This run uses the ASAP7 PDK with modified .lib files. The gates' delay, capacitance and power values were changed, so the results differ from those of the original ASAP7. The other PDK files (.lef, .gds, wire RC) are unchanged.

==> config.mk <==
export PLATFORM = asap7
export DESIGN_NAME = ram_dp_param
export DESIGN_NICKNAME = d
export VERILOG_FILES = /design/src/rtl/ram_dp_param.sv
export SDC_FILE = /design/constraint.sdc
export NUM_CORES = 1
export LEC_CHECK = 0
export BC_NLDM_LIB_FILES = /design/modified/asap7sc7p5t_AO_RVT_FF_nldm_211120.lib /design/modified/asap7sc7p5t_INVBUF_RVT_FF_nldm_220122.lib /design/modified/asap7sc7p5t_OA_RVT_FF_nldm_211120.lib /design/modified/asap7sc7p5t_SIMPLE_RVT_FF_nldm_211120.lib /design/modified/asap7sc7p5t_SEQ_RVT_FF_nldm_220123.lib
export BUFFER_PORTS_ARGS = -buffer_cell BUFx3_ASAP7_75t_R
export CAP_MARGIN = 10
export CORE_ASPECT_RATIO = 0.9
export CORE_MARGIN = 1.5
export CORE_UTILIZATION = 35
export CORNER = BC
export DETAILED_ROUTE_END_ITERATION = 8
export GPL_TIMING_DRIVEN = 0
export SETUP_SLACK_MARGIN = 50.0
export SLEW_MARGIN = 0
export SYNTH_ARGS = -nofsm -noshare
export SYNTH_HDL_FRONTEND = slang
export SYNTH_SLANG_ARGS = --single-unit
==> constraint.sdc <==
# times in ps, capacitances in fF
create_clock -name clk -period 330 [get_ports clk]
set_input_delay 66 -clock clk [delete_from_list [all_inputs] [get_ports clk]]
set_output_delay 66 -clock clk [all_outputs]
set_load 0.5 [all_outputs]
==> src/rtl/ram_dp_param.sv <==
// Simple dual-port RAM with byte-enabled writes, 1- or 2-cycle registered reads,
// selectable read-during-write behaviour and an optional zero-fill after reset.
module ram_dp_param #(
  parameter int unsigned DATA_W         = 8,
  parameter int unsigned ADDR_W         = 6,
  parameter int unsigned RD_LAT         = 1,
  parameter int unsigned RDW_MODE       = 0,
  parameter int unsigned CLEAR_ON_RESET = 1
) (
  input  logic                  clk,
  input  logic                  rst_n,
  input  logic                  we,
  input  logic [DATA_W/8-1:0]   be,
  input  logic [ADDR_W-1:0]     write_addr,
  input  logic [DATA_W-1:0]     data,
  input  logic                  re,
  input  logic [ADDR_W-1:0]     read_addr,
  output logic [DATA_W-1:0]     q,
  output logic                  q_valid,
  output logic                  busy
);

  localparam int unsigned NB    = DATA_W / 8;
  localparam int unsigned DEPTH = 2 ** ADDR_W;

  typedef enum logic {ST_CLEAR, ST_READY} state_e;

  state_e              state_q, state_d;
  logic [ADDR_W-1:0]   clr_addr_q, clr_addr_d;

  logic [DATA_W-1:0]   mem [DEPTH];

  logic                wr_en_c;
  logic [ADDR_W-1:0]   wr_addr_c;
  logic [DATA_W-1:0]   wr_data_c;
  logic [NB-1:0]       wr_be_c;

  logic                rd_fire_c;
  logic                rdw_hit_c;
  logic [DATA_W-1:0]   rd_word_c;

  // Stage 0 captures the array word on the sampling edge; stages 1..RD_LAT are output registers.
  logic [RD_LAT:0]     vld_q;
  logic [DATA_W-1:0]   dat_q [RD_LAT+1];

  always_ff @(posedge clk or negedge rst_n) begin
    if (!rst_n) begin
      state_q    <= (CLEAR_ON_RESET != 0) ? ST_CLEAR : ST_READY;
      clr_addr_q <= '0;
    end else begin
      state_q    <= state_d;
      clr_addr_q <= clr_addr_d;
    end
  end

  // Zero-fill sequencer: one word per cycle, ascending, then park in READY until reset.
  always_comb begin
    state_d    = state_q;
    clr_addr_d = clr_addr_q;
    unique case (state_q)
      ST_CLEAR: begin
        clr_addr_d = clr_addr_q + ADDR_W'(1);
        if (clr_addr_q == {ADDR_W{1'b1}}) begin
          state_d = ST_READY;
        end
      end
      default: ;
    endcase
  end

  assign busy = (state_q == ST_CLEAR);

  // The clear sequence owns the write port while busy; user writes are dropped.
  always_comb begin
    wr_en_c   = we;
    wr_addr_c = write_addr;
    wr_data_c = data;
    wr_be_c   = be;
    if (busy) begin
      wr_en_c   = 1'b1;
      wr_addr_c = clr_addr_q;
      wr_data_c = '0;
      wr_be_c   = '1;
    end
  end

  always_ff @(posedge clk) begin
    if (wr_en_c) begin
      for (int unsigned i = 0; i < NB; i++) begin
        if (wr_be_c[i]) begin
          mem[wr_addr_c][8*i +: 8] <= wr_data_c[8*i +: 8];
        end
      end
    end
  end

  assign rd_fire_c = re && !busy;
  assign rdw_hit_c = (RDW_MODE != 0) && we && !busy && (write_addr == read_addr);

  // New-data mode forwards the enabled write lanes over the pre-write word.
  always_comb begin
    rd_word_c = mem[read_addr];
    if (rdw_hit_c) begin
      for (int unsigned i = 0; i < NB; i++) begin
        if (be[i]) begin
          rd_word_c[8*i +: 8] = data[8*i +: 8];
        end
      end
    end
  end

  always_ff @(posedge clk or negedge rst_n) begin
    if (!rst_n) begin
      vld_q <= '0;
      for (int unsigned i = 0; i <= RD_LAT; i++) begin
        dat_q[i] <= '0;
      end
    end else begin
      vld_q <= {vld_q[RD_LAT-1:0], rd_fire_c};
      if (rd_fire_c) begin
        dat_q[0] <= rd_word_c;
      end
      for (int unsigned i = 1; i <= RD_LAT; i++) begin
        if (vld_q[i-1]) begin
          dat_q[i] <= dat_q[i-1];
        end
      end
    end
  end

  assign q       = dat_q[RD_LAT];
  assign q_valid = vld_q[RD_LAT];

endmodule

==> asap7_excerpts/config.mk <==
# Some lines of asap7/config.mk
# The design's config.mk overrides what is set with ?=.
export DONT_USE_CELLS          = *x1p*_ASAP7* *xp*_ASAP7*
export DONT_USE_CELLS          += SDF* ICG*
export IO_PLACER_H             ?= M4
export IO_PLACER_V             ?= M5
export MIN_ROUTING_LAYER       ?= M2
export MIN_CLK_ROUTING_LAYER   ?= M4
export MAX_ROUTING_LAYER       ?= M7
==> asap7_excerpts/tech.lef <==
# Some lines of asap7/lef/asap7_tech_1x_201209.lef
LAYER M1
  TYPE ROUTING ;
  DIRECTION VERTICAL ;
  PITCH 0.036 ;
  WIDTH 0.018 ;
END M1
LAYER M2
  TYPE ROUTING ;
  DIRECTION HORIZONTAL ;
  WIDTH 0.018 ;
  PITCH 0.045 0.036 ;
END M2
LAYER M3
  TYPE ROUTING ;
  DIRECTION VERTICAL ;
  PITCH 0.036 ;
  WIDTH 0.018 ;
END M3
LAYER M4
  TYPE ROUTING ;
  DIRECTION HORIZONTAL ;
  PITCH 0.048 ;
  WIDTH 0.024 ;
END M4
LAYER M5
  TYPE ROUTING ;
  DIRECTION VERTICAL ;
  PITCH 0.048 ;
  WIDTH 0.024 ;
END M5
LAYER M6
  TYPE ROUTING ;
  DIRECTION HORIZONTAL ;
  PITCH 0.064 ;
  WIDTH 0.032 ;
END M6
LAYER M7
  TYPE ROUTING ;
  DIRECTION VERTICAL ;
  PITCH 0.064 ;
  WIDTH 0.032 ;
  TYPE ROUTING ;
  DIRECTION VERTICAL ;
END M7
# Some lines of asap7/lef/asap7sc7p5t_28_R_1x_220121a.lef
SITE asap7sc7p5t
  CLASS CORE ;
  SIZE 0.054 BY 0.270 ;
END asap7sc7p5t
==> asap7_excerpts/setRC.tcl <==
# Some lines of asap7/setRC.tcl
# kohm/um and fF/um, for estimates until the routed wires are extracted.
set_layer_rc -layer M2 -resistance 4.62311E-02 -capacitance 1.84542E-01
set_layer_rc -layer M3 -resistance 3.63251E-02 -capacitance 1.53955E-01
set_layer_rc -layer M4 -resistance 2.03083E-02 -capacitance 1.89434E-01
set_layer_rc -layer M5 -resistance 1.93005E-02 -capacitance 1.71593E-01
set_layer_rc -layer M6 -resistance 1.18619E-02 -capacitance 1.76146E-01
set_layer_rc -layer M7 -resistance 1.25311E-02 -capacitance 1.47030E-01
set_wire_rc -signal -resistance 3.23151E-02 -capacitance 1.73323E-01
set_wire_rc -clock -resistance 5.13971E-02 -capacitance 1.44549E-01
==> asap7_excerpts/modified/cells.lib <==
/* Modified .lib (not the original ASAP7 values) */
/* Excerpt of the modified library that the flow read. It holds, for a selection of cell families,
   the type with the most instances after synthesis of the first run. Some cells of the worst setup
   path after synthesis of the first run are included. Some of that path's arcs have their delay
   table, with only the index points near the path's slews and loads. Of an arc's conditions, only
   those that set its delay on the path are kept. Further tables are examples, with their first few
   index points only. Units and nominal conditions, the same in each file, are given once.
   Everything else is left out. */
/* /design/modified/asap7sc7p5t_AO_RVT_FF_nldm_211120.lib (modified) */
library (asap7sc7p5t_AO_RVT_FF_nldm_211120) {
  delay_model : table_lookup;
  capacitive_load_unit (1,ff);
  leakage_power_unit : "1pW";
  time_unit : "1ps";
  voltage_unit : "1V";
  nom_voltage : 0.77;
  lu_table_template (delay_template_7x7_x1) {
    variable_1 : input_net_transition;
    variable_2 : total_output_net_capacitance;
  }
  cell (AO21x1_ASAP7_75t_R) {
    area : 0.08748;
    leakage_power () {
      value : 67.2524;
    }
    pin (Y) {
      direction : output;
      function : "(A1 * A2) + (B)";
    }
    pin (A1) {
      direction : input;
      capacitance : 0.620008;
    }
    pin (A2) {
      direction : input;
      capacitance : 0.634173;
    }
    pin (B) {
      direction : input;
      capacitance : 0.634463;
    }
  }
  cell (AOI22x1_ASAP7_75t_R) {
    area : 0.1458;
    pin (Y) {
      direction : output;
      function : "(!A1 * !B1) + (!A1 * !B2) + (!A2 * !B1) + (!A2 * !B2)";
      timing () {
        related_pin : "B2";
        timing_sense : negative_unate;
        timing_type : combinational;
        when : "(!A1 * A2 * B1)";
        cell_rise (delay_template_7x7_x1) {
          index_1 ("10, 20");
          index_2 ("11.52, 23.04");
          values ( \
            "24.5372, 43.5043", \
            "26.1004, 45.0798" \
          );
        }
      }
    }
    pin (A1) {
      direction : input;
      capacitance : 1.19891;
    }
    pin (A2) {
      direction : input;
      capacitance : 1.33496;
    }
    pin (B1) {
      direction : input;
      capacitance : 1.10319;
    }
    pin (B2) {
      direction : input;
      capacitance : 1.24856;
    }
  }
}
/* /design/modified/asap7sc7p5t_INVBUF_RVT_FF_nldm_220122.lib (modified) */
library (asap7sc7p5t_INVBUF_RVT_FF_nldm_211120) {
  lu_table_template (delay_template_7x7_x1) {
    variable_1 : input_net_transition;
    variable_2 : total_output_net_capacitance;
  }
  cell (BUFx2_ASAP7_75t_R) {
    area : 0.0729;
    leakage_power () {
      value : 77.411;
    }
    pin (Y) {
      direction : output;
      function : "A";
    }
    pin (A) {
      direction : input;
      capacitance : 0.761695;
    }
  }
  cell (BUFx3_ASAP7_75t_R) {
    area : 0.08748;
    pin (Y) {
      direction : output;
      function : "A";
      timing () {
        related_pin : "A";
        timing_sense : positive_unate;
        timing_type : combinational;
        cell_fall (delay_template_7x7_x1) {
          index_1 ("20, 40");
          index_2 ("5.76, 11.52");
          values ( \
            "21.8319, 26.7887", \
            "26.8095, 31.8638" \
          );
        }
      }
    }
    pin (A) {
      direction : input;
      capacitance : 0.915437;
    }
  }
  cell (INVx1_ASAP7_75t_R) {
    area : 0.04374;
    leakage_power () {
      value : 34.8993;
    }
    pin (Y) {
      direction : output;
      function : "!A";
      timing () {
        related_pin : "A";
        timing_sense : negative_unate;
        timing_type : combinational;
        cell_rise (delay_template_7x7_x1) {
          index_1 ("5, 10");
          index_2 ("0.72, 1.44, 2.88");
          values ( \
            "4.37585, 6.03971, 9.29781", \
            "5.62111, 7.45655, 10.7" \
          );
        }
      }
    }
    pin (A) {
      direction : input;
      capacitance : 0.731576;
    }
  }
}
/* /design/modified/asap7sc7p5t_OA_RVT_FF_nldm_211120.lib (modified) */
library (asap7sc7p5t_OA_RVT_FF_nldm_211120) {
  lu_table_template (delay_template_7x7_x1) {
    variable_1 : input_net_transition;
    variable_2 : total_output_net_capacitance;
  }
  power_lut_template (power_template_7x7_x1) {
    variable_1 : input_transition_time;
    variable_2 : total_output_net_capacitance;
  }
  cell (OA21x2_ASAP7_75t_R) {
    area : 0.10206;
    leakage_power () {
      value : 132.6;
    }
    pin (Y) {
      direction : output;
      function : "(A1 * B) + (A2 * B)";
      timing () {
        related_pin : "B";
        timing_sense : positive_unate;
        timing_type : combinational;
        when : "(A1 * !A2)";
        cell_rise (delay_template_7x7_x1) {
          index_1 ("5, 10, 20, 40");
          index_2 ("1.44, 2.88, 5.76");
          values ( \
            "15.4096, 17.8329, 21.9927", \
            "16.2818, 18.7036, 22.8636", \
            "17.985, 20.4034, 24.5668", \
            "20.6273, 23.1088, 27.3343" \
          );
        }
      }
      internal_power () {
        related_pin : "B";
        when : "(!A1 * A2)";
        rise_power (power_template_7x7_x1) {
          index_1 ("5, 10");
          index_2 ("1.44, 2.88, 5.76");
          values ( \
            "0.333861, 0.349311, 0.366528", \
            "0.324789, 0.339214, 0.357346" \
          );
        }
      }
    }
    pin (A1) {
      direction : input;
      capacitance : 0.612173;
    }
    pin (A2) {
      direction : input;
      capacitance : 0.642005;
    }
    pin (B) {
      direction : input;
      capacitance : 0.629958;
    }
  }
}
/* /design/modified/asap7sc7p5t_SIMPLE_RVT_FF_nldm_211120.lib (modified) */
library (asap7sc7p5t_SIMPLE_RVT_FF_nldm_250407) {
  lu_table_template (delay_template_7x7) {
    variable_1 : input_net_transition;
    variable_2 : total_output_net_capacitance;
  }
  power_lut_template (power_template_7x7) {
    variable_1 : input_transition_time;
    variable_2 : total_output_net_capacitance;
  }
  cell (AND3x1_ASAP7_75t_R) {
    area : 0.08748;
    cell_leakage_power : 41.2687;
    leakage_power () {
      value : 41.2687;
    }
    pin (Y) {
      direction : output;
      function : "(A * B * C)";
      timing () {
        related_pin : "A";
        timing_sense : positive_unate;
        timing_type : combinational;
        cell_rise (delay_template_7x7) {
          index_1 ("5, 10, 20");
          index_2 ("0.72, 1.44, 2.88");
          values ( \
            "14.7516, 17.1492, 21.2431", \
            "15.9277, 18.3119, 22.3994", \
            "18.2589, 20.6556, 24.756" \
          );
        }
      }
    }
    pin (A) {
      direction : input;
      capacitance : 0.653322;
    }
    pin (B) {
      direction : input;
      capacitance : 0.612447;
    }
    pin (C) {
      direction : input;
      capacitance : 0.645417;
    }
  }
  cell (NAND2x1_ASAP7_75t_R) {
    area : 0.08748;
    cell_leakage_power : 55.4973;
    leakage_power () {
      value : 55.4973;
    }
    pin (Y) {
      direction : output;
      function : "(!A) + (!B)";
      internal_power () {
        related_pin : "B";
        rise_power (power_template_7x7) {
          index_1 ("5, 10");
          index_2 ("0.72, 1.44");
          values ( \
            "0.230503, 0.252014", \
            "0.210232, 0.228896" \
          );
        }
      }
    }
    pin (A) {
      direction : input;
      capacitance : 1.4782;
    }
    pin (B) {
      direction : input;
      capacitance : 1.48035;
    }
  }
  cell (NAND2x2_ASAP7_75t_R) {
    area : 0.1458;
    pin (Y) {
      direction : output;
      function : "(!A) + (!B)";
      timing () {
        related_pin : "B";
        timing_sense : negative_unate;
        timing_type : combinational;
        cell_fall (delay_template_7x7) {
          index_1 ("40, 80");
          index_2 ("2.88, 5.76, 11.52");
          values ( \
            "11.5604, 16.3495, 23.7689", \
            "13.8458, 20.2727, 30.1551" \
          );
        }
      }
    }
    pin (A) {
      direction : input;
      capacitance : 2.87575;
    }
    pin (B) {
      direction : input;
      capacitance : 3.04381;
    }
  }
  cell (NOR2x1_ASAP7_75t_R) {
    area : 0.08748;
    cell_leakage_power : 38.0745;
    leakage_power () {
      value : 38.0745;
    }
    pin (Y) {
      direction : output;
      function : "(!A * !B)";
      timing () {
        related_pin : "A";
        timing_sense : negative_unate;
        timing_type : combinational;
        cell_rise (delay_template_7x7) {
          index_1 ("5, 10, 20");
          index_2 ("0.72, 1.44");
          values ( \
            "4.53052, 5.7919", \
            "5.3443, 6.64594", \
            "6.39271, 7.94462" \
          );
        }
      }
    }
    pin (A) {
      direction : input;
      capacitance : 1.07855;
    }
    pin (B) {
      direction : input;
      capacitance : 1.09315;
    }
  }
  cell (OR3x1_ASAP7_75t_R) {
    area : 0.08748;
    cell_leakage_power : 48.7805;
    leakage_power () {
      value : 48.7805;
    }
    pin (Y) {
      direction : output;
      function : "(A) + (B) + (C)";
      timing () {
        related_pin : "A";
        timing_sense : positive_unate;
        timing_type : combinational;
        cell_fall (delay_template_7x7) {
          index_1 ("5, 10, 20, 40");
          index_2 ("2.88, 5.76, 11.52");
          values ( \
            "15.1381, 19.6436, 27.9836", \
            "15.8875, 20.3955, 28.737", \
            "17.6238, 22.1338, 30.4769", \
            "20.4606, 25.062, 33.4515" \
          );
        }
      }
    }
    pin (A) {
      direction : input;
      capacitance : 0.640621;
    }
    pin (B) {
      direction : input;
      capacitance : 0.600923;
    }
    pin (C) {
      direction : input;
      capacitance : 0.633343;
    }
  }
  cell (TIEHIx1_ASAP7_75t_R) {
    area : 0.04374;
    cell_leakage_power : 0.579447;
    leakage_power () {
      value : 0.579447;
    }
    pin (H) {
      direction : output;
      function : "1";
    }
  }
  cell (XNOR2x2_ASAP7_75t_R) {
    area : 0.16038;
    cell_leakage_power : 162.083;
    leakage_power () {
      value : 162.083;
    }
    pin (Y) {
      direction : output;
      function : "(A * B) + (!A * !B)";
      timing () {
        related_pin : "A";
        timing_sense : non_unate;
        timing_type : combinational;
        cell_rise (delay_template_7x7) {
          index_1 ("5, 10, 20");
          index_2 ("1.44, 2.88");
          values ( \
            "11.8191, 13.1115", \
            "12.4777, 13.7732", \
            "13.6304, 14.9242" \
          );
        }
      }
    }
    pin (A) {
      direction : input;
      capacitance : 1.158;
    }
    pin (B) {
      direction : input;
      capacitance : 1.08534;
    }
  }
}
/* /design/modified/asap7sc7p5t_SEQ_RVT_FF_nldm_220123.lib (modified) */
library (asap7sc7p5t_SEQ_RVT_FF_nldm_220123) {
  lu_table_template (delay_template_7x7) {
    variable_1 : input_net_transition;
    variable_2 : total_output_net_capacitance;
  }
  power_lut_template (passive_power_template_7x1) {
    variable_1 : input_transition_time;
  }
  cell (DFFASRHQNx1_ASAP7_75t_R) {
    area : 0.37908;
    pin (QN) {
      direction : output;
      function : "IQN";
      timing () {
        related_pin : "CLK";
        timing_sense : non_unate;
        timing_type : rising_edge;
        cell_fall (delay_template_7x7) {
          index_1 ("5, 10, 20");
          index_2 ("1.44, 2.88, 5.76");
          values ( \
            "43.2715, 50.0296, 60.3372", \
            "44.9164, 51.6751, 61.9796", \
            "47.9081, 54.676, 64.9811" \
          );
        }
      }
    }
    pin (CLK) {
      direction : input;
      capacitance : 0.483026;
    }
    pin (D) {
      direction : input;
      capacitance : 0.598492;
    }
    pin (RESETN) {
      direction : input;
      capacitance : 0.770793;
    }
    pin (SETN) {
      direction : input;
      capacitance : 1.11788;
    }
    ff (IQN,IQNN) {
      clear : "!SETN";
      clocked_on : "CLK";
      next_state : "!D";
      preset : "!RESETN";
    }
  }
  cell (DFFHQNx1_ASAP7_75t_R) {
    area : 0.2916;
    leakage_power () {
      value : 94.9397;
    }
    pin (QN) {
      direction : output;
      function : "IQN";
    }
    pin (CLK) {
      direction : input;
      capacitance : 0.50113;
      internal_power () {
        when : "(!D * !QN)";
        fall_power (passive_power_template_7x1) {
          index_1 ("5, 10");
          values ( \
            "0.919722, 0.912298" \
          );
        }
      }
    }
    pin (D) {
      direction : input;
      capacitance : 0.596496;
    }
    ff (IQN,IQNN) {
      clocked_on : "CLK";
      next_state : "!D";
    }
  }
}
(results with the modified .lib)
Word level (Yosys, flattened, before mapping)
Memory sizes are Yosys's and may differ from the RTL's. A register that Yosys moved wholly into a read port is not among the register bits.
Index checks and enable logic that the tools add are counted.
W data, S select, Z words.
{"block": "op_classes", "n_addsub": 1, "n_eq_ne": 1, "muxes": 9, "bitwise": 1, "reduce_logical": 2}
{"op": "$mux W8", "count": 1}
{"op": "$mux W1", "count": 7}
{"op": "$add A6 B1 Y6 const B", "count": 1}
{"op": "$eq A6 B6 Y1 const B", "count": 1}
{"op": "$mux W6", "count": 1}
{"op": "$logic_and A1 B1 Y1", "count": 1}
{"op": "$logic_not A1 Y1", "count": 1}
{"op": "$not A1 Y1", "count": 1}
{"block": "word_totals", "register_bits": 17, "ram_bits": 512, "word_cells": 19, "memories": 1}
{"name": "mem", "depth": 64, "width": 8, "read_ports": 1, "rd_clocked_by_memory_dff": 1, "wr": 1, "line": "31", "rtl": "logic [DATA_W-1:0] mem [DEPTH];"}

Depth between registers and ports, before layout
Gate-level depths: netlist of the first run.
{"block": "depth", "ltp_word": 4, "mapped_depth": 10, "depth_no_buf": 6}

Worst setup path before layout of the first run
OpenSTA, ideal clock, no wires.
{"block": "synth_timing", "path_type": "register -> register", "from": "register state_q", "to": "memory mem[27][5]", "setup_time_ps": 16.1, "t_arrival_ps": 216.4, "setup_slack_ps": 97.5, "path_stages_with_launch": 9, "path_buffers": 3, "synth_period_minus_slack_ps": 232.5, "cell_sequence": "DFFASRHQNx1 > BUFx6f > BUFx6f > OR3x1 > AOI22x1 > NAND2x2 > BUFx3 > NAND2x1 > OA21x2"}
{"block": "synth_via", "elab_chain_len": 4, "word_cells_on_any_way": 7}
{"element": "start: declaration", "line": "28", "rtl": "state_e state_q, state_d;"}
{"element": "start signal: assignment", "line": "48", "rtl": "state_q <= (CLEAR_ON_RESET != 0) ? ST_CLEAR : ST_READY;"}
{"element": "start signal: assignment", "line": "51", "rtl": "state_q <= state_d;"}
{"element": "$mux W1", "line": "79", "rtl": "if (busy) begin"}
{"element": "$mux W1", "line": "90", "rtl": "if (wr_be_c[i]) begin"}
{"element": "$mux W1", "line": "88", "rtl": "if (wr_en_c) begin"}
{"element": "$mux W1 (not written as such)", "line": "91", "rtl": "mem[wr_addr_c][8*i +: 8] <= wr_data_c[8*i +: 8];"}
{"element": "end: declaration", "line": "31"}
Parallel ways exist; a longest one is shown, timed or not.

Final worst setup path of the first run
{"block": "layout_timing", "from": "register state_q", "to": "memory mem[7][6]"}
Same word-level chain as after synthesis.

The excerpt's cells in the synthesized netlist of the first run
{"cell": "DFFHQNx1", "count": 512, "area_um2": 149.299}
{"cell": "NAND2x1", "count": 384, "area_um2": 33.592}
{"cell": "OA21x2", "count": 322, "area_um2": 32.863}
{"cell": "AO21x1", "count": 251, "area_um2": 21.957}
{"cell": "BUFx2", "count": 187, "area_um2": 13.632}
{"cell": "INVx1", "count": 187, "area_um2": 8.179}
{"cell": "NOR2x1", "count": 149, "area_um2": 13.035}
{"cell": "OR3x1", "count": 129, "area_um2": 11.285}
{"cell": "BUFx3", "count": 46, "area_um2": 4.024}
{"cell": "AND3x1", "count": 35, "area_um2": 3.062}
{"cell": "DFFASRHQNx1", "count": 25, "area_um2": 9.477}
{"cell": "NAND2x2", "count": 17, "area_um2": 2.479}
{"cell": "XNOR2x2", "count": 4, "area_um2": 0.642}
{"cell": "AOI22x1", "count": 3, "area_um2": 0.437}
{"cell": "TIEHIx1", "count": 1, "area_um2": 0.044}
{"cell": "types not in the excerpt (22)", "count": 632, "area_um2": 76.137}
{"cell": "total", "count": 2884, "area_um2": 380.144}

Worst setup path after synthesis of the first run, arc by arc
OpenSTA, ideal clock, no wires.
{"block": "synth_launch", "path_type": "register -> register", "launch_clk_at_ps": 0.0}
{"cell": "DFFASRHQNx1", "pins": "CLK to QN", "edges": "rise to fall", "input_transition_ps": 0.0, "fanout": 3, "load_fF": 3.67, "arc_delay_ps": 51.2, "out_arrival_ps": 51.2}
{"cell": "BUFx6f", "pins": "A to Y", "edges": "fall to fall", "input_transition_ps": 32.7, "fanout": 10, "load_fF": 9.31, "arc_delay_ps": 23.4, "out_arrival_ps": 74.6}
{"cell": "BUFx6f", "pins": "A to Y", "edges": "fall to fall", "input_transition_ps": 12.5, "fanout": 10, "load_fF": 8.56, "arc_delay_ps": 17.6, "out_arrival_ps": 92.2}
{"cell": "OR3x1", "pins": "A to Y", "edges": "fall to fall", "input_transition_ps": 11.1, "fanout": 4, "load_fF": 3.61, "arc_delay_ps": 17.2, "out_arrival_ps": 109.4}
{"cell": "AOI22x1", "pins": "B2 to Y", "edges": "fall to rise", "input_transition_ps": 13.6, "fanout": 6, "load_fF": 15.32, "arc_delay_ps": 31.4, "out_arrival_ps": 140.7}
{"cell": "NAND2x2", "pins": "B to Y", "edges": "rise to fall", "input_transition_ps": 61.6, "fanout": 7, "load_fF": 9.80, "arc_delay_ps": 24.6, "out_arrival_ps": 165.3}
{"cell": "BUFx3", "pins": "A to Y", "edges": "fall to fall", "input_transition_ps": 33.6, "fanout": 10, "load_fF": 8.07, "arc_delay_ps": 27.2, "out_arrival_ps": 192.6}
{"cell": "NAND2x1", "pins": "B to Y", "edges": "fall to rise", "input_transition_ps": 17.6, "fanout": 1, "load_fF": 0.63, "arc_delay_ps": 8.5, "out_arrival_ps": 201.1}
{"cell": "OA21x2", "pins": "B to Y", "edges": "rise to rise", "input_transition_ps": 12.7, "fanout": 1, "load_fF": 0.60, "arc_delay_ps": 15.3, "out_arrival_ps": 216.4}
{"block": "synth_capture", "t_arrival_ps": 216.4, "required_time_ps": 313.9, "setup_slack_ps": 97.5}

(results with the modified .lib)
==> impl_metrics.env, run 1 <==
export IMPL_clk_pin_slew_ps=19
export IMPL_first_global_vias=23000
export IMPL_finalClockSkew_ps=12.6
export IMPL_synth_top_cell_area_share_pct=39.3
export IMPL_timing_setup_critical_path_class="reg2reg"
export IMPL_drt_total_wl_um=13200
export IMPL_cp_slowest_stage_delay_ps=62
export IMPL_synth_top_cells_by_area="DFFHQNx1_ASAP7_75t_R 39%, NAND2x1_ASAP7_75t_R 8.8%, OA21x2_ASAP7_75t_R 8.6%, OAI21x1_ASAP7_75t_R 6.1%, AO21x1_ASAP7_75t_R 5.8%"
export IMPL_synthToLayoutAreaGrowth_pct=6.19
export IMPL_synth_cells=2884
export IMPL_finalNetCount=3023
export IMPL_cts_sinks=537
export IMPL_io_pins=35
export IMPL_global_route_wire_length_before_repair_um=17500
export IMPL_yosys_area_top_type="DFFHQNx1_ASAP7_75t_R"
export IMPL_clock_tree_root_cell="BUFx8_ASAP7_75t_R"
export IMPL_final_antenna_net_count=0
export IMPL_place_port_buffers=31
export IMPL_rsz_0062_raised_after_global_routing="yes"
export IMPL_ir_worst_vdd_mv=6.64
export IMPL_final_layout_size_suffix_gt1_share_pct=34.3
export IMPL_worstHoldPathType="in2reg"
export IMPL_cts_max_level=1
export IMPL_worstPathArrival_ps=352
export IMPL_drt_iter0_drc=763
export IMPL_worst_path_most_repeated_cell="BUFx6f_ASAP7_75t_R"
export IMPL_initial_utilization_pct=35.3
export IMPL_grt_remaining_overflow=0
export IMPL_synth_ff_latch_count=537
export IMPL_fin_crit_ps=280
export IMPL_rows=115
export IMPL_pin_count_of_the_biggest_net_entering_global_routing=32
export IMPL_power_density_normalized_to_cell_area_nw_per_um2=12900
export IMPL_avgSynthCellArea_sq_um=0.132
export IMPL_setup_violations_final=0
export IMPL_path_buf_inv=4
export IMPL_netlist_cell_type_count=37
export IMPL_average_routed_wire_per_standard_cell_um=4.00
export IMPL_status="finished clean"
export IMPL_worst_slew_pin_transition_ps=120
export IMPL_core_area_sq_um=1080
export IMPL_critPathSlowestCell="DFFASRHQNx1_ASAP7_75t_R"
export IMPL_share_of_the_yosys_chip_area_belonging_to_registers_pct=41.8
export IMPL_critPathTopFamily="buffers and inverters"
export IMPL_ys_dominant_reg_cell="DFFHQNx1_ASAP7_75t_R"
export IMPL_replace_congestion=0.672
export IMPL_drcViolationCount=0
export IMPL_library_cell_with_the_highest_instance_count_after_synthesis="DFFHQNx1_ASAP7_75t_R"
export IMPL_fmax_mhz=3570
export IMPL_synth_common_cells="512 x DFFHQNx1_ASAP7_75t_R, 384 x NAND2x1_ASAP7_75t_R, 322 x OA21x2_ASAP7_75t_R"
export IMPL_floorplan_die_height_um=34.3
export IMPL_layout_worst_path_cycle_share_pct=84.9
export IMPL_fin_tns_setup_ps=0
export IMPL_maxcap_violations=0
export IMPL_utilization_pct=37.4
export IMPL_worstPathMaxFanout=10
export IMPL_dp_final_hpwl_um=9640
export IMPL_die_area_sq_um=1290
export IMPL_slew_headroom_pct=62.4
export IMPL_timing_critical_path_cells="BUFx6f -> NOR2x1 -> AO32x1 -> BUFx3 -> AND3x1 -> BUFx6f -> NAND2x2 -> BUFx4f -> NAND2x1 -> OA21x2"
export IMPL_worst_skew_late_latency_ps=89
export IMPL_grt_util_all_layers_pct=11.7
export IMPL_endpoint_kind="flip-flop"
export IMPL_critPathLaunchType="flip-flop"
export IMPL_req_time_crit_path_ps=402
export IMPL_die_width_um=37.7
export IMPL_n_antenna_cell=0
export IMPL_syn_area_sq_um=380
export IMPL_max_buffers_root_to_sink=3
export IMPL_ys_warn_count=1
export IMPL_dr_pass1_iters=4
export IMPL_tritoncts_buffer_count=22
export IMPL_via_count=28900
export IMPL_tritoncts="done"
export IMPL_timing_final_max_slew_violations=0
export IMPL_timing_final_hold_violations=0
export IMPL_viasPerCell=8.75
export IMPL_postSynth_asyncResetShare_pct=4.66
export IMPL_nFillCells=5182
export IMPL_static_leakage_power_nw=239
-- layout make-up --
| type | instances | area, sq um | area share, % |
|---|---|---|---|
| clock buffer | 30 | 7.77 | 1.93 |
| timing repair buffer | 66 | 5.69 | 1.41 |
| multi-input combinational | 1895 | 191 | 47.3 |
| inverter | 189 | 8.30 | 2.06 |
| tie | 25 | 1.09 | 0.271 |
| tap | 288 | 8.40 | 2.08 |
| clock inverter | 9 | 0.496 | 0.123 |
| buffer | 262 | 22.3 | 5.52 |
| sequential | 537 | 159 | 39.3 |
-- cells by family after synthesis --
family          count (synthesis)  synth area share [%]
buf+inv                       451                  8.02
compound gates               1040                  30.0
other cells                     1                0.0115
xor+xnor                        4                 0.169
flops                         537                  41.8
simple gates                  851                  20.0
-- worst paths after layout --
path,depth (start not counted),start,to,slack [ps]
worst max-delay path,10,state_q,mem[7][6],50
worst max register to register,10,state_q,mem[7][6],50
max in group asynchronous,3,rst_n,vld_q[1],283
min in group asynchronous,3,rst_n,state_q,9
worst min-delay path,4,data[2],mem[18][2],6
worst min register to register,1,mem[28][2],mem[28][2],35
-- layout by cell type, fill, tap and decap left out, drive strengths merged --
cell	n
DFFHQN	512
NAND2	401
BUF	358
OA21	322
AO21	251
OAI21	200
INV	198
OA211	171
NOR2	149
OR3	129
OR2	92
AO221	46
AND3	36
AND2	34
DFFASRHQN	25
TIEHI	25
OA221	18
AOI211	9
OR4	8
OA22	5
AO32	5
AO31	4
XNOR2	4
AOI21	3
AOI22	3
OAI22	2
OA222	1
OR5	1
NAND3	1
-- worst min-delay path: stages --
cell and delay [ps]:
BUFx3_ASAP7_75t_R 12, NAND2x1_ASAP7_75t_R 13, OR3x1_ASAP7_75t_R 9, OAI21x1_ASAP7_75t_R 4
-- repair_timing --
action | in CTS | in global routing
setup endpoints to repair | 4 | 64
pin swaps | 2 | 5
setup buffers | 3 | 26
hold endpoints to repair | 32 | 0
hold buffers | 6 | 0
resized for setup | 0 | 4
-- layer usage --
metal	share of wire [%]	wire [um]	track usage, %
M4	15	1930	5.42
M2	39	5140	28.5
M7	0.0076	1	0
M6	0.023	3	0
M5	1.6	215	1.26
M3	45	5920	21.9
-- state kept, by name, summed over array words and instances, names as in the netlist --
name and flops:
mem 512, dat_q 8, q 8, clr_addr_q 6, vld_q 2, state_q 1
-- through the flow --
stage | setup WS [ps] | total power, mW | instances | hold slack, ps | cell area [sq um]
after floorplan | 97.5 | 3.38 | 2908 | 33.9 | 381
after global placement | 39.1 | 3.48 | 3227 | 35.1 | 392
after detailed placement | 39.7 | 3.48 | 3227 | 35.3 | 392
after CTS | 52.0 | 5.21 | 3275 | 0.988 | 401
after global routing | 46.2 | 5.28 | 3301 | 4.04 | 404
final | 49.8 | 5.23 | 3301 | 6.12 | 404
-- power breakdown --
part | internal, mW | switching (mW)
Sequential | 3.01 | 0
Clock | 0.986 | 0.864
Combinational | 0.165 | 0.203
(Power assumes the default switching activity.)
==> run 2: changes to the inputs <==
--- a/config.mk
+++ b/config.mk
@@ -5,6 +5,7 @@
 export SDC_FILE = /design/constraint.sdc
 export NUM_CORES = 1
 export LEC_CHECK = 0
+export ABC_AREA = 1
 export BC_NLDM_LIB_FILES = /design/modified/asap7sc7p5t_AO_RVT_FF_nldm_211120.lib /design/modified/asap7sc7p5t_INVBUF_RVT_FF_nldm_220122.lib /design/modified/asap7sc7p5t_OA_RVT_FF_nldm_211120.lib /design/modified/asap7sc7p5t_SIMPLE_RVT_FF_nldm_211120.lib /design/modified/asap7sc7p5t_SEQ_RVT_FF_nldm_220123.lib
 export BUFFER_PORTS_ARGS = -buffer_cell BUFx3_ASAP7_75t_R
 export CAP_MARGIN = 10
==> constraint.sdc (replaced) <==
# times in ps, capacitances in fF
create_clock -name clk -period 260 [get_ports clk]
set_input_delay 52 -clock clk [delete_from_list [all_inputs] [get_ports clk]]
set_output_delay 52 -clock clk [all_outputs]
set_load 0.5 [all_outputs]
(results with the modified .lib)
==> run 2 against run 1 <==
  * Sequential power is 28% higher
  * Cell count grew 23%
  * Fmax grew 20%
  * Combinational power up 39%
  * Critical endpoint is now mem[59][0]
  * Sequential share of layout area down 8.5 points
  * Core utilization increased by 5.6 points
  * Non-clock buffer count up 178
  * Largest power group unchanged
  * Via count rose by 6.8%
  * Die area up 10%
  * Largest cell class unchanged
  * Worst hold slack worse by 3.7 ps
==> impl_metrics.env, run 2 <==
export IMPL_synth_common_cells="860 x AOI21x1_ASAP7_75t_R, 719 x NOR2x1_ASAP7_75t_R, 536 x INVx1_ASAP7_75t_R"
export IMPL_worstSetupStartpoint="state_q"
export IMPL_final_layout_size_suffix_gt1_share_pct=32.2
export IMPL_drt_total_wl_um=13200
export IMPL_drt_iter0_drc=423
export IMPL_r2r_start="state_q"
export IMPL_first_global_vias=25600
export IMPL_synth_top_cells_by_area="DFFHQNx1_ASAP7_75t_R 35%, AOI21x1_ASAP7_75t_R 24%, NOR2x1_ASAP7_75t_R 15%, INVx1_ASAP7_75t_R 5.5%, BUFx2_ASAP7_75t_R 2.5%"
export IMPL_grt_util_all_layers_pct=10.8
export IMPL_tritoncts="done"
export IMPL_largest_reg_flops=512
export IMPL_route_layer_m2_wl_um=5310
export IMPL_reg2reg_depth=10
export IMPL_synthToLayoutAreaGrowth_pct=21.5
export IMPL_static_leakage_power_nw=304
export IMPL_io_pins=35
export IMPL_worst_r2r_setup_slack_ps=27
export IMPL_timing_final_max_slew_violations=0
export IMPL_fin_tns_setup_ps=0
export IMPL_worst_slew_pin_transition_ps=131
export IMPL_finalNetCount=3758
export IMPL_drcViolationCount=0
export IMPL_timing_final_hold_violations=0
export IMPL_combinational_family_with_the_most_area_after_synthesis="compound AO/OA/AOI/OAI gates"
export IMPL_worst_skew_late_latency_ps=87
export IMPL_endpoint_kind="flip-flop"
export IMPL_setup_violations_final=0
export IMPL_die_area_sq_um=1430
export IMPL_ir_worst_vdd_mv=10.3
export IMPL_maxcap_violations=0
export IMPL_ys_dominant_reg_cell="DFFHQNx1_ASAP7_75t_R"
export IMPL_finalClockSkew_ps=10.4
export IMPL_floorplan_die_height_um=36.0
export IMPL_max_buffers_root_to_sink=3
export IMPL_fmax_mhz=4290
export IMPL_multi_input_area_sq_um=246
export IMPL_fin_crit_ps=233
export IMPL_die_width_um=39.7
export IMPL_req_time_crit_path_ps=331
export IMPL_clock_tree_root_cell="BUFx8_ASAP7_75t_R"
export IMPL_netlist_cell_type_count=32
export IMPL_hold_path_end="dat_q[12]"
export IMPL_worstPathMaxFanout=8
export IMPL_dp_final_hpwl_um=9020
export IMPL_grt_remaining_overflow=0
export IMPL_cts_max_level=1
export IMPL_syn_area_sq_um=424
export IMPL_place_port_buffers=29
export IMPL_share_of_the_yosys_chip_area_belonging_to_registers_pct=37.5
export IMPL_nFillCells=5757
export IMPL_synth_cells=3421
export IMPL_post_route_worst_setup_slack_ps=26.7
export IMPL_post_synth_fa_ha_maj_area_fraction_pct=0
export IMPL_worstHoldPathType="in2reg"
export IMPL_rsz_0062_raised_after_global_routing="yes"
export IMPL_slew_headroom_pct=59.1
export IMPL_largest_register="mem"
export IMPL_library_cell_with_the_highest_instance_count_after_synthesis="AOI21x1_ASAP7_75t_R"
export IMPL_via_count=30800
export IMPL_critPathLaunchType="flip-flop"
export IMPL_yosys_area_top_type="DFFHQNx1_ASAP7_75t_R"
export IMPL_final_antenna_net_count=0
export IMPL_initial_utilization_pct=35.4
export IMPL_average_routed_wire_per_standard_cell_um=3.26
export IMPL_pin_count_of_the_biggest_net_entering_global_routing=31
export IMPL_timing_setup_critical_path_class="reg2reg"
export IMPL_pre_cts_ws_ps=17.5
export IMPL_critical_path_reg2reg_endpoint="mem[59][0]"
export IMPL_status="finished clean"
export IMPL_wl_m3_um=6060
export IMPL_postSynth_asyncResetShare_pct=4.66
export IMPL_synth_compound_gate_area_share_pct=28.1
export IMPL_post_synth_and_or_nand_nor_area_fraction_pct=22.9
export IMPL_core_area_sq_um=1200
export IMPL_most_frequent_cells_in_the_layout="860 x AOI21x1_ASAP7_75t_R, 536 x INVx1_ASAP7_75t_R, 512 x DFFHQNx1_ASAP7_75t_R"
export IMPL_layout_worst_path_cycle_share_pct=89.7
export IMPL_fin_area_sq_um=515
export IMPL_synth_ff_latch_count=537
export IMPL_global_route_wire_length_before_repair_um=18100
export IMPL_clk_pin_slew_ps=21
export IMPL_synth_xor_xnor_area_share_pct=0.151
export IMPL_avgSynthCellArea_sq_um=0.124
export IMPL_worstHoldStart="read_addr[4]"
export IMPL_rows=121
export IMPL_dr_pass1_iters=5
export IMPL_power_density_normalized_to_cell_area_nw_per_um2=13600
export IMPL_synth_top_cell_area_share_pct=35.2
export IMPL_ys_warn_count=1
export IMPL_viasPerCell=7.60
export IMPL_whs_path_depth=5
export IMPL_tritoncts_buffer_count=24
export IMPL_cts_sinks=537
export IMPL_sequential_cell_area_sq_um=159
export IMPL_replace_congestion=0.626
export IMPL_m4_length_um=1610
export IMPL_postPlaceCellArea_sq_um=436
export IMPL_n_antenna_cell=0
export IMPL_mostFrequentLayoutCell="AOI21x1_ASAP7_75t_R"
export IMPL_worstPathArrival_ps=305
## run 2: area by class of cell
class                   instances  area share, %
inverters                     541           4.62
clock buffers                  35           1.78
tie cells                      25          0.212
flip-flops and latches        537           30.8
plain buffers                 245           6.29
well taps                     303           1.72
multi-input cells            2098           47.8
clock inverters                 9          0.139
repair buffers                261           6.57
## run 2: critical path, stage by stage, from the launching register on
cell,delay [ps]
DFFASRHQNx1_ASAP7_75t_R,63
INVx2_ASAP7_75t_R,20
AND2x4_ASAP7_75t_R,15
AOI21x1_ASAP7_75t_R,9
INVx2_ASAP7_75t_R,10
AND3x1_ASAP7_75t_R,21
BUFx6f_ASAP7_75t_R,18
AND2x4_ASAP7_75t_R,21
BUFx6f_ASAP7_75t_R,19
NOR2x2_ASAP7_75t_R,5
AOI21x1_ASAP7_75t_R,5
## run 2: repair_timing
item                       CTS  global route
hold endpoints to repair    46             0
resized for setup          601           198
setup buffers              148             5
pin swaps                   45            30
setup endpoints to repair  519           523
cloned                      60             6
hold buffers                14             0
## run 2: worst max-delay path by stage
stage,to,slack [ps],cells after the start
2_1_floorplan,mem[3][5],54,10
3_3_place_gp,dat_q[12],18,11
3_5_place_dp,mem[8][5],18,5
4_1_cts,busy,33,1
5_1_grt,mem[57][4],22,10
6_report,mem[59][0],27,10
## run 2: cells by family after synthesis
logic type,after synthesis
AO/OA/AOI/OAI,1036
other,1
buffers and inverters,786
flip-flops,537
AND/OR/NAND/NOR,1057
XOR/XNOR,4
## run 2: metal layers
layer  global-route usage, %  vias up  share of wire [%]
M2                      26.9    17600                 40
M1                         -    11200                  -
M3                      20.6     1838                 46
M6                         0        0               0.11
M7                         0        -                  0
M5                      1.18       14                1.6
M4                      4.02      142                 12
## run 2: power breakdown
group          switching (mW)  leakage [nW]  total, mW  internal [mW]
registers            0.000404          55.0       3.84           3.84
logic                   0.359           240      0.513          0.154
clock network            1.17          8.56       2.64           1.48
total                    1.52           304       7.00           5.47
## run 2: metrics by stage
stage / hold slack (ps) / instances / total power, mW / util, %
after CTS: 0.452 / 4043 / 7.00 / 42.0
final: 2.37 / 4054 / 7.00 / 43.0
after global routing: 1.21 / 4054 / 7.08 / 43.0
after global placement: 39.3 / 3777 / 4.48 / 36.5
after detailed placement: 39.1 / 3777 / 4.49 / 36.5
after floorplan: 33.9 / 3445 / 4.35 / -
